### src/rtl/pipe_stage_reg_if.sv
// pipe_stage_reg_if: valid/ready handshake bundle around one pipeline stage
// master: the surrounding pipeline, which drives in_valid/in_data/in_ctrl and out_ready
// slave: the stage, which drives in_ready and out_valid/out_data/out_ctrl
interface pipe_stage_reg_if #(
    parameter int DATA_W = 32,
    parameter int CTRL_W = 8
);
    logic              in_valid;
    logic              in_ready;
    logic [DATA_W-1:0] in_data;
    logic [CTRL_W-1:0] in_ctrl;
    logic              out_valid;
    logic              out_ready;
    logic [DATA_W-1:0] out_data;
    logic [CTRL_W-1:0] out_ctrl;
    modport master (
        output in_valid, in_data, in_ctrl, out_ready,
        input  in_ready, out_valid, out_data, out_ctrl
    );
    modport slave (
        input  in_valid, in_data, in_ctrl, out_ready,
        output in_ready, out_valid, out_data, out_ctrl
    );
endinterface

### src/rtl/pipe_stage_reg.sv
// pipe_stage_reg: pipeline register stage with valid/ready handshake, flush and stall counter
// Ports: clk; rst_n (async, active-low); flush (drops held and incoming beats);
//   bus (slave side of pipe_stage_reg_if: in_* upstream, out_* downstream);
//   stall_cnt (saturating count of cycles with out_valid=1 and out_ready=0).
// Build option: define PIPE_STAGE_SKID_EN for a 2-entry skid buffer with registered in_ready.
module pipe_stage_reg #(
    parameter int DATA_W = 32,
    parameter int CTRL_W = 8,
    parameter int CNT_W  = 16
) (
    input  logic             clk,
    input  logic             rst_n,
    input  logic             flush,
    pipe_stage_reg_if.slave  bus,
    output logic [CNT_W-1:0] stall_cnt
);
`ifdef PIPE_STAGE_SKID_EN
    typedef enum logic [1:0] {EMPTY, FULL, SKID} state_t;
`else
    typedef enum logic [1:0] {EMPTY, FULL} state_t;
`endif
    state_t            state;
    logic [DATA_W-1:0] data_q;
    logic [CTRL_W-1:0] ctrl_q;
    logic              take_in;
    logic              take_out;
`ifdef PIPE_STAGE_SKID_EN
    logic [DATA_W-1:0] skid_data;
    logic [CTRL_W-1:0] skid_ctrl;
    logic              rdy_q;
    // in_ready comes straight from a flop, cutting the out_ready->in_ready path
    assign bus.in_ready = rdy_q;
`else
    assign bus.in_ready = bus.out_ready | ~bus.out_valid;
`endif
    assign bus.out_valid = state != EMPTY;
    assign bus.out_data  = data_q;
    // ctrl_q is zeroed whenever the stage empties, so out_ctrl reads zero while idle
    assign bus.out_ctrl  = ctrl_q;
    assign take_in  = bus.in_valid & bus.in_ready;
    assign take_out = bus.out_valid & bus.out_ready;
    always_ff @(posedge clk or negedge rst_n) begin
        if (!rst_n) begin
            state     <= EMPTY;
            data_q    <= '0;
            ctrl_q    <= '0;
            stall_cnt <= '0;
`ifdef PIPE_STAGE_SKID_EN
            skid_data <= '0;
            skid_ctrl <= '0;
            rdy_q     <= 1'b1;
`endif
        end else begin
            if (bus.out_valid && !bus.out_ready && !(&stall_cnt))
                stall_cnt <= stall_cnt + 1'b1;
            if (flush) begin
                state  <= EMPTY;
                ctrl_q <= '0;
`ifdef PIPE_STAGE_SKID_EN
                rdy_q  <= 1'b1;
`endif
            end else begin
                unique case (state)
                    EMPTY: if (take_in) begin
                        state  <= FULL;
                        data_q <= bus.in_data;
                        ctrl_q <= bus.in_ctrl;
                    end
                    FULL: begin
                        if (take_in && take_out) begin
                            data_q <= bus.in_data;
                            ctrl_q <= bus.in_ctrl;
                        end else if (take_out) begin
                            state  <= EMPTY;
                            ctrl_q <= '0;
                        end
`ifdef PIPE_STAGE_SKID_EN
                        else if (take_in) begin
                            state     <= SKID;
                            skid_data <= bus.in_data;
                            skid_ctrl <= bus.in_ctrl;
                            rdy_q     <= 1'b0;
                        end
`endif
                    end
`ifdef PIPE_STAGE_SKID_EN
                    SKID: if (take_out) begin
                        state  <= FULL;
                        data_q <= skid_data;
                        ctrl_q <= skid_ctrl;
                        rdy_q  <= 1'b1;
                    end
`endif
                    default: begin
                        state  <= EMPTY;
                        ctrl_q <= '0;
                    end
                endcase
            end
        end
    end
endmodule

### src/flat_wrapper.sv
// flat-port wrapper written by rule: the top's interface ports become plain ports
module pipe_stage_reg_flat 
#(
    parameter int DATA_W = 32,
    parameter int CTRL_W = 8,
    parameter int CNT_W  = 16
)
  (clk, rst_n, flush, stall_cnt, bus_in_valid, bus_in_data, bus_in_ctrl, bus_out_ready, bus_in_ready, bus_out_valid, bus_out_data, bus_out_ctrl);
  pipe_stage_reg_if #(.DATA_W(DATA_W), .CTRL_W(CTRL_W)) bus_i ();
  input  logic clk;
  input  logic rst_n;
  input  logic flush;
  output logic [CNT_W-1:0] stall_cnt;
  input wire logic [$bits(bus_i.in_valid)-1:0] bus_in_valid;
  input wire logic [$bits(bus_i.in_data)-1:0] bus_in_data;
  input wire logic [$bits(bus_i.in_ctrl)-1:0] bus_in_ctrl;
  input wire logic [$bits(bus_i.out_ready)-1:0] bus_out_ready;
  output wire logic [$bits(bus_i.in_ready)-1:0] bus_in_ready;
  output wire logic [$bits(bus_i.out_valid)-1:0] bus_out_valid;
  output wire logic [$bits(bus_i.out_data)-1:0] bus_out_data;
  output wire logic [$bits(bus_i.out_ctrl)-1:0] bus_out_ctrl;
  assign bus_i.in_valid = bus_in_valid;
  assign bus_i.in_data = bus_in_data;
  assign bus_i.in_ctrl = bus_in_ctrl;
  assign bus_i.out_ready = bus_out_ready;
  assign bus_in_ready = bus_i.in_ready;
  assign bus_out_valid = bus_i.out_valid;
  assign bus_out_data = bus_i.out_data;
  assign bus_out_ctrl = bus_i.out_ctrl;
  pipe_stage_reg #(.DATA_W(DATA_W), .CTRL_W(CTRL_W), .CNT_W(CNT_W)) u_core (.clk(clk), .rst_n(rst_n), .flush(flush), .bus(bus_i), .stall_cnt(stall_cnt));
endmodule
### config.mk
export PLATFORM = asap7
export DESIGN_NAME = pipe_stage_reg_flat
export DESIGN_NICKNAME = d
export VERILOG_FILES = /design/src/rtl/pipe_stage_reg_if.sv /design/src/rtl/pipe_stage_reg.sv /design/src/flat_wrapper.sv
export SDC_FILE = /design/constraint.sdc
export NUM_CORES = 1
export LEC_CHECK = 0
export BUFFER_PORTS_ARGS = -buffer_cell BUFx2_ASAP7_75t_R
export CORE_MARGIN = 1.2
export CORE_UTILIZATION = 57
export CORNER = TC
export CTS_BUF_LIST = BUFx4_ASAP7_75t_R
export DETAILED_ROUTE_END_ITERATION = 10
export GPL_TIMING_DRIVEN = 0
export PLACE_DENSITY = 0.89
export SYNTH_ARGS = -nofsm -noshare
export SYNTH_HDL_FRONTEND = slang
export SYNTH_SLANG_ARGS = --single-unit
### constraint.sdc
# times in ps, capacitances in fF
create_clock -name clk -period 400 [get_ports clk]
set_input_delay 0 -clock clk [delete_from_list [all_inputs] [get_ports clk]]
set_output_delay 0 -clock clk [all_outputs]
set_load 5 [all_outputs]
==> results.py, run 1 <==
metrics = {
    "clocking": {
        "cts-root-buf": "BUFx4",
        "cts_tree": "done",
        "clk_latency_ps": 61,
        "clk_pin_slew_ps": 21,
        "cts_hold_buf": 102,
        "clk_path_buf_depth": 2,
        "ctsResizeCount": 0,
        "post-cts-setup-buffers": 0,
        "cts_buffers": 9,
        "clock_sinks": 57,
        "htreeDepth": 3,
    },
    "grt": {
        "grt_pass1_wl_um": 1730,
        "grt_pass1_vias": 3450,
        "grt_start_max_net_pins": 58,
        "overflow": 0,
        "grt_usage_pct": 12.3,
    },
    "synth": {
        "netlist_instances": 258,
        "synth_cell_types": 28,
        "synth_warnings": 1,
        "yosysTopAreaCell": "DFFASRHQNx1",
        "yosysSeqAreaShare_pct": 56.3,
        "ys_ff_latch": 57,
        "yosys-top-cells-area": "DFFASRHQNx1, NOR2x1, AO21x1",
        "synth.avg_cell_area_um2": 0.149,
        "netlist_area_um2": 38.4,
        "async_flop_share_pct": 100,
        "synth-main-ff-cell": "DFFASRHQNx1",
        "synth_top_cell_area_share_pct": 56.3,
    },
    "placed_design": {
        "dpl_cell_area_um2": 49.9,
        "hpwl_um": 610,
        "port_buffers": 102,
        "place_congestion": 0.530,
    },
    "power": {
        "powerDensity_nw_per_um2": 10200,
        "peakVddDrop_v": 0.00277,
        "p_leak_nw": 42.3,
    },
    "sta": {
        "final-hold-violation-count": 0,
        "setup_viol": 0,
        "fmax_ghz": 3.48,
        "min_period_over_period_pct": 71.8,
        "grt_setup_unrepaired": "no",
        "slew_violations": 0,
        "worst_pin_slew_ps": 267,
        "period_needed_ps": 287,
        "max-slew-margin-rel_pct": 16.6,
        "skew_ps": 3.66,
        "setup_tns_ps": 0,
    },
    "final_layout": {
        "nNetsFinal": 598,
        "drive_gt1_share_pct": 50.3,
        "final_cell_mix": "BUFx2, INVx1, DFFASRHQNx1, TIEHIx1, NOR2x1",
        "multi_input_area_um2": 12.9,
        "antenna_cells": 0,
        "final_area_um2": 60.5,
        "synthToLayoutAreaGrowth_pct": 57.6,
        "seqCellArea_um2": 21.6,
        "fill_cells": 148,
        "final_common_cell": "BUFx2",
    },
    "worst_setup_path": {
        "criticalPathCategory": "reg2reg",
        "cpPeakStageDelay_ps": 76,
        "start_kind": "flop",
        "path_delay_family": "buffers and inverters",
        "cp.required_ps": 445,
        "worstPathCellList": "OR2x2 -> BUFx4f -> AND3x1 -> BUFx6f -> BUFx2 -> AO21x1 -> BUFx2",
        "critPathBufInv": 4,
        "worstSetupEndpointType": "flop",
        "cp_slowest_cell": "DFFASRHQNx1",
        "crit_fanout": 10,
        "path_common_cell": "BUFx2",
        "worst_ep_arrival_time_ps": 333,
    },
    "detailed_routing": {
        "drt_wl_total_um": 1350,
        "firstDrtPassIters": 4,
        "ant_nets": 0,
        "wl_per_cell_um": 2.20,
        "via_per_inst": 6.32,
        "route.detailed.drc": 0,
        "dr_total_vias": 3884,
        "drt_iter0_markers": 89,
    },
    "floorplanning": {
        "die_area_um2": 112,
        "io_pins": 103,
        "core-area_um2": 63.8,
        "std_cell_rows": 29,
        "fp.dieW_um": 10.6,
        "dieHeight_um": 10.6,
        "start_util_pct": 60.1,
    },
    "outcome": {
        "status": "finished, final reports clean",
    },
    "hold_path": {
        "hold_path_class": "in2async",
    },
    "flow_run": {
        "drv_cap": 0,
    },
}
-- sequential cells by signal, summed over array words and instances (netlist names) --
signal,flops
u_core.bus.out_ctrl,8
u_core.bus.out_data,32
u_core.stall_cnt,16
u_core.state,1
-- cell usage after synthesis (2+ instances only) --
library cell,count
AND2x2,2
AND3x1,6
AO21x1,31
AO22x2,8
AOI21x1,3
BUFx2,5
BUFx6f,4
DFFASRHQNx1,57
INVx1,62
NAND2x1,7
NOR2x1,36
OA21x2,6
OR2x2,3
OR3x1,4
OR4x1,5
OR4x2,2
XNOR2x1,6
-- cells by family after synthesis --
kind of cell | count (synthesis) | synth area share (%)
xor+xnor | 7 | 3.15
compound gates | 51 | 13.6
flops | 57 | 56.3
simple gates | 70 | 16.9
buf+inv | 72 | 9.84
other cells | 1 | 0.114
-- layout make-up --
cell class	count	area share, %
Sequential cell	57	35.7
Timing Repair Buffer	228	27.5
Multi-Input combinational cell	128	21.4
Inverter	62	4.49
Tie cell	57	4.12
Tap cell	58	2.80
Buffer	10	1.76
Clock buffer	10	1.69
Clock inverter	5	0.531
-- path summary, 6_finish.rpt --
path,start,end,slack [ps],depth (start not counted)
max in group asynchronous,rst_n,u_core.bus.out_data[30],342,2
hold reg to reg,u_core.stall_cnt[9],u_core.stall_cnt[9],68,1
min in group clk,flush,u_core.state[0],3,5
setup / recovery,u_core.state[0],u_core.bus.out_data[26],113,7
setup reg to reg,u_core.state[0],u_core.bus.out_data[26],113,7
hold / removal,rst_n,u_core.bus.out_data[21],1,2
-- layer usage --
| layer | wire (um) | global-route usage [%] |
|---|---|---|
| M2 | 359 | 24.7 |
| M3 | 705 | 26.6 |
| M4 | 209 | 4.22 |
| M5 | 75 | 4.56 |
| M6 | 0 | 0 |
| M7 | 0 | 0 |
-- stage by stage --
stage | total power [mW] | hold WS (ps) | worst slack [ps] | utilization [%] | std cells
global route | 0.632 | 3.35 | 111 | 94.7 | 615
floorplan | 0.395 | -21.2 | 143 | - | 314
global placement | 0.458 | 16.3 | 132 | 78.2 | 474
detailed placement | 0.461 | 16.6 | 130 | 78.2 | 474
CTS | 0.593 | -39.8 | 127 | 92.0 | 591
finish | 0.618 | 1.22 | 113 | 94.7 | 615
-- where the power goes --
group          switching [mW]  internal [mW]  total, mW  leakage (nW)
registers              0.0428          0.191      0.234          9.87
logic                   0.155          0.115      0.270          30.9
clock network          0.0656         0.0485      0.114          1.50
-- worst register-to-register path, delay by kind of cell, from the launching register on --
| family | cells | stage delay [ps] |
|---|---|---|
| buf+inv | 4 | 104 |
| flops | 1 | 76 |
| simple gates | 2 | 63 |
| compound gates | 1 | 30 |
Power figures use the tool's default switching activity.
==> inputs of run 2 (changes only) <==
ABC_AREA = 1   (was default)
CORE_UTILIZATION = 49   (was 57)
PLACE_DENSITY = 0.8   (was 0.89)
clock period = 250 ps   (was 400 ps; I/O delays follow)
==> results.py, run 2 <==
metrics = {
    "floorplanning": {
        "io_pins": 103,
        "core-area_um2": 85.3,
        "std_cell_rows": 34,
        "die_area_um2": 138,
        "dieHeight_um": 11.7,
        "fp.dieW_um": 11.7,
        "start_util_pct": 50.2,
    },
    "final_layout": {
        "drive_gt1_share_pct": 46.0,
        "antenna_cells": 0,
        "nNetsFinal": 633,
        "synthToLayoutAreaGrowth_pct": 51.4,
        "fill_cells": 437,
        "finalCoreUtilization_pct": 76.0,
        "final_cell_mix": "BUFx2, INVx1, DFFASRHQNx1, TIEHIx1, AO21x1",
        "final_area_um2": 64.8,
        "final_cells": 661,
        "final_common_cell": "BUFx2",
        "largest_reg_flops": 32,
    },
    "sta": {
        "skew_ps": 4.07,
        "setup_viol": 0,
        "min_period_over_period_pct": 98.5,
        "fmax_ghz": 4.06,
        "grt_setup_unrepaired": "yes",
        "final-hold-violation-count": 0,
        "worst_pin_slew_ps": 255,
        "layout_setup_ws_ps": 3.83,
        "slew_violations": 0,
        "max-slew-margin-rel_pct": 20.3,
        "period_needed_ps": 246,
    },
    "placed_design": {
        "dp_slack_ps": -29.3,
        "place_congestion": 0.531,
        "hpwl_um": 704,
        "dpl.cell_count": 532,
        "port_buffers": 102,
        "dpl_cell_area_um2": 54.7,
    },
    "synth": {
        "netlist_area_um2": 42.8,
        "async_flop_share_pct": 100,
        "netlist_instances": 306,
        "yosysMostFrequentCell": "INVx1",
        "synth_cell_types": 20,
        "yosys-top-cells-area": "DFFASRHQNx1, AO21x1, AND3x1",
        "synth_top_cell_area_share_pct": 50.5,
        "yosysSeqAreaShare_pct": 50.5,
        "synth-main-ff-cell": "DFFASRHQNx1",
        "synth.avg_cell_area_um2": 0.140,
        "synth_common_cells": "INVx1, DFFASRHQNx1, AO21x1, AND3x1, NOR2x1",
        "synth_warnings": 1,
        "yosysTopAreaCell": "DFFASRHQNx1",
        "ys_ff_latch": 57,
    },
    "outcome": {
        "status": "finished, final reports clean",
    },
    "hold_path": {
        "hold_path_class": "in2reg",
        "min_from": "bus_out_ready",
    },
    "power": {
        "peakVddDrop_v": 0.00454,
        "power_uw": 965,
        "powerDensity_nw_per_um2": 14900,
        "p_leak_nw": 47.3,
    },
    "grt": {
        "grt_usage_pct": 9.90,
        "grt_start_max_net_pins": 58,
        "grt_pass1_wl_um": 1740,
        "grt_pass1_vias": 3613,
        "overflow": 0,
    },
    "clocking": {
        "htreeDepth": 3,
        "cts_buffers": 9,
        "clk_pin_slew_ps": 21,
        "clock_sinks": 57,
        "clk_latency_ps": 61,
        "cts_tree": "done",
        "clk_path_buf_depth": 2,
        "cts-root-buf": "BUFx4",
    },
    "worst_setup_path": {
        "start_kind": "flop",
        "cp_slowest_cell": "DFFASRHQNx1",
        "cpPeakStageDelay_ps": 70,
        "critPathBufInv": 1,
        "worstSetupEndpointType": "flop",
        "worst_ep_arrival_time_ps": 288,
        "path_common_cell": "NAND2x2",
        "crit_fanout": 10,
        "path_delay_family": "simple AND/OR/NAND/NOR gates",
        "criticalPathCategory": "reg2reg",
        "startpoint": "u_core.stall_cnt[3]",
        "worstPathCellList": "NOR2x1 -> NAND2x2 -> NOR2x2 -> AOI21x1 -> BUFx6f -> OAI21x1 -> NAND2x2",
        "r2r-start": "u_core.stall_cnt[3]",
        "cp.required_ps": 292,
    },
    "detailed_routing": {
        "drt_wl_total_um": 1100,
        "wl_per_cell_um": 1.67,
        "firstDrtPassIters": 2,
        "drt_iter0_markers": 70,
        "route.detailed.drc": 0,
        "dr_total_vias": 3835,
        "via_per_inst": 5.80,
        "ant_nets": 0,
    },
    "flow_run": {
        "drv_cap": 0,
    },
}
[run 2: cell type report]
cell class | count | area, um^2 | share of cell area [%]
clock buffer | 10 | 1.02 | 1.57
clock inverter | 6 | 0.423 | 0.652
tap | 68 | 1.98 | 3.06
buffer | 10 | 0.860 | 1.33
sequential | 57 | 21.6 | 33.3
multi-input combinational | 172 | 17.5 | 26.9
tie | 57 | 2.49 | 3.85
inverter | 66 | 2.95 | 4.54
timing repair buffer | 215 | 16.1 | 24.8
[run 2: cell families after synthesis]
kind of cell / after synthesis / synth area share, %
AND/OR/NAND/NOR: 102 / 23.4
buffers and inverters: 76 / 8.82
AO/OA/AOI/OAI: 63 / 14.6
flip-flops: 57 / 50.5
XOR/XNOR: 7 / 2.62
other: 1 / 0.102
[run 2: worst paths after layout]
kind / endpoint / slack, ps / cells after the start
max: u_core.stall_cnt[10] / 4 / 7
min: u_core.stall_cnt[7] / 1 / 5
max reg2reg: u_core.stall_cnt[10] / 4 / 7
min reg2reg: u_core.stall_cnt[15] / 62 / 1
max in group asynchronous: u_core.state[0] / 194 / 2
min in group asynchronous: u_core.bus.out_data[0] / 3 / 2
[run 2: worst min-delay path, stage by stage]
cell and delay, ps:
BUFx2 16, NOR2x2 12, BUFx3 26, NOR2x1 12, AOI21x1 8
[run 2: repair_timing]
action | 4_1_cts | 5_1_grt
resized for setup | 1 | 1
hold endpoints to repair | 98 | 0
pin swaps | 3 | 4
endpoints found under the setup margin | 42 | 9
setup buffers | 12 | 10
hold buffers | 91 | 0
[run 2: routing by layer]
layer / vias up / wire length (um) / track usage (%)
M1: 1469 / - / -
M2: 2027 / 370 / 21.5
M3: 292 / 542 / 20.4
M4: 47 / 144 / 3.35
M5: 0 / 47 / 3.22
M6: 0 / 0 / 0
M7: - / 0 / 0
[run 2: per-stage QoR]
step	setup TNS [ps]	hold slack [ps]
floorplan	-18.9	-21.2
global placement	-755	22.9
detailed placement	-805	23.0
CTS	0	0.0420
global route	-3.29	0.352
finish	0	1.09
[run 2: where the power goes]
group | internal [mW] | switching (mW) | leakage [nW] | total, mW
Sequential | 0.285 | 0.0350 | 9.64 | 0.320
Combinational | 0.191 | 0.270 | 36.1 | 0.460
Clock | 0.0800 | 0.104 | 1.63 | 0.184
==> inputs of run 3 (changes only) <==
BUFFER_PORTS_ARGS = -buffer_cell BUFx3_ASAP7_75t_R   (was -buffer_cell BUFx2_ASAP7_75t_R)
GPL_TIMING_DRIVEN = default   (was 0)
SLEW_MARGIN = 20   (was default)
==> results.py, run 3 (same netlist as run 2, synthesis figures left out) <==
metrics = {
    "outcome": {
        "status": "finished, final reports clean",
    },
    "detailed_routing": {
        "via_per_inst": 5.84,
        "drt_wl_total_um": 1100,
        "firstDrtPassIters": 4,
        "ant_nets": 0,
        "drt_iter0_markers": 128,
        "dr_total_vias": 3846,
        "wl_per_cell_um": 1.68,
        "route.detailed.drc": 0,
    },
    "sta": {
        "period_needed_ps": 249,
        "setup_viol": 0,
        "fmax_ghz": 4.02,
        "max-slew-margin-rel_pct": 73.2,
        "layout_setup_ws_ps": 1.25,
        "setup_tns_ps": 0,
        "min_period_over_period_pct": 99.5,
        "worst_pin_slew_ps": 85.7,
        "slew_violations": 0,
        "hold_slack_ps": 4.08,
        "skew_ps": 3.70,
        "final-hold-violation-count": 0,
    },
    "clocking": {
        "htreeDepth": 3,
        "clk_latency_ps": 60,
        "clock_sinks": 57,
        "clk_path_buf_depth": 2,
        "clk_pin_slew_ps": 21,
        "cts_tree": "done",
        "cts_buffers": 9,
        "cts-root-buf": "BUFx4",
    },
    "worst_setup_path": {
        "start_kind": "flop",
        "crit_fanout": 33,
        "cp.required_ps": 250,
        "worst_ep_arrival_time_ps": 249,
        "criticalPathCategory": "reg2out",
        "worstSetupEndpointType": "output port",
    },
    "final_layout": {
        "final_common_cell": "BUFx3",
        "fill_cells": 428,
        "largest_reg_flops": 32,
        "final_area_um2": 66.6,
        "final_cell_mix": "BUFx3, BUFx2, INVx1, DFFASRHQNx1, TIEHIx1",
        "nNetsFinal": 631,
        "antenna_cells": 0,
        "synthToLayoutAreaGrowth_pct": 55.6,
        "drive_gt1_share_pct": 45.8,
        "final_cells": 658,
    },
    "grt": {
        "grt_usage_pct": 9.92,
        "overflow": 0,
        "grt_pass1_wl_um": 1790,
        "grt_start_max_net_pins": 58,
        "grt_pass1_vias": 3725,
    },
    "floorplanning": {
        "dieHeight_um": 11.7,
        "fp.dieW_um": 11.7,
        "core-area_um2": 85.3,
        "die_area_um2": 138,
        "start_util_pct": 50.2,
        "io_pins": 103,
        "std_cell_rows": 34,
    },
    "power": {
        "p_leak_nw": 51.5,
        "peakVddDrop_v": 0.00488,
        "powerDensity_nw_per_um2": 14800,
    },
    "flow_run": {
        "drv_cap": 0,
    },
    "placed_design": {
        "port_buffers": 102,
        "dpl.cell_count": 538,
        "hpwl_um": 728,
        "place_congestion": 0.512,
        "dpl_cell_area_um2": 56.9,
        "dp_slack_ps": 5.02,
    },
    "hold_path": {
        "hold_path_class": "in2reg",
    },
}
==> run 3: layout make-up <==
| cell class | count | area [um^2] | share of cell area (%) |
|---|---|---|---|
| sequential | 57 | 21.6 | 32.4 |
| timing repair buffer | 223 | 18.8 | 28.2 |
| multi-input combinational | 172 | 17.5 | 26.2 |
| inverter | 66 | 2.95 | 4.42 |
| tie | 57 | 2.49 | 3.74 |
| tap | 68 | 1.98 | 2.98 |
| clock buffer | 10 | 1.02 | 1.53 |
| clock inverter | 5 | 0.321 | 0.481 |
==> run 3: final timing paths <==
kind / start / end / slack (ps) / cells past startpoint
max: u_core.state[0] / bus_in_ready / 1 / 4
min: bus_out_ready / u_core.stall_cnt[15] / 4 / 6
max reg2reg: u_core.stall_cnt[4] / u_core.stall_cnt[3] / 7 / 7
min reg2reg: u_core.stall_cnt[15] / u_core.stall_cnt[15] / 62 / 1
max in group asynchronous: rst_n / u_core.bus.out_data[22] / 170 / 7
min in group asynchronous: rst_n / u_core.bus.out_data[5] / 13 / 6
==> run 3: metal layers <==
| metal | track usage, % | up-vias | wire length (um) |
|---|---|---|---|
| M6 | 0 | 0 | 0 |
| M3 | 19.9 | 261 | 539 |
| M5 | 3.28 | 0 | 46 |
| M2 | 22.3 | 2073 | 384 |
| M4 | 3.14 | 48 | 132 |
| M7 | 0 | - | 0 |
| M1 | - | 1464 | - |
==> run 3: timing repair <==
item                       CTS  global route
setup buffers                0             7
gates resized for setup      0             3
hold endpoints to repair   100             7
setup endpoints to repair    0            28
hold buffers                93             3
==> run 3: per-stage QoR <==
step | util, % | power [mW]
after floorplan | - | 0.617
after global placement | 66.7 | 0.756
after detailed placement | 66.7 | 0.762
after CTS | 76.3 | 0.960
after global routing | 78.1 | 1.02
final | 78.1 | 0.988
==> run 3: worst max-delay path, cell delays in order, from the launching register on <==
cell	delay, ps
DFFASRHQNx1	72
NOR2x2	20
INVx2	22
BUFx12f	26
BUFx3	33
==> run 3: report_power, final <==
group,switching [mW],total (mW),internal (mW)
Clock,0.0991,0.177,0.0776
Combinational,0.276,0.494,0.218
Sequential,0.0323,0.317,0.284
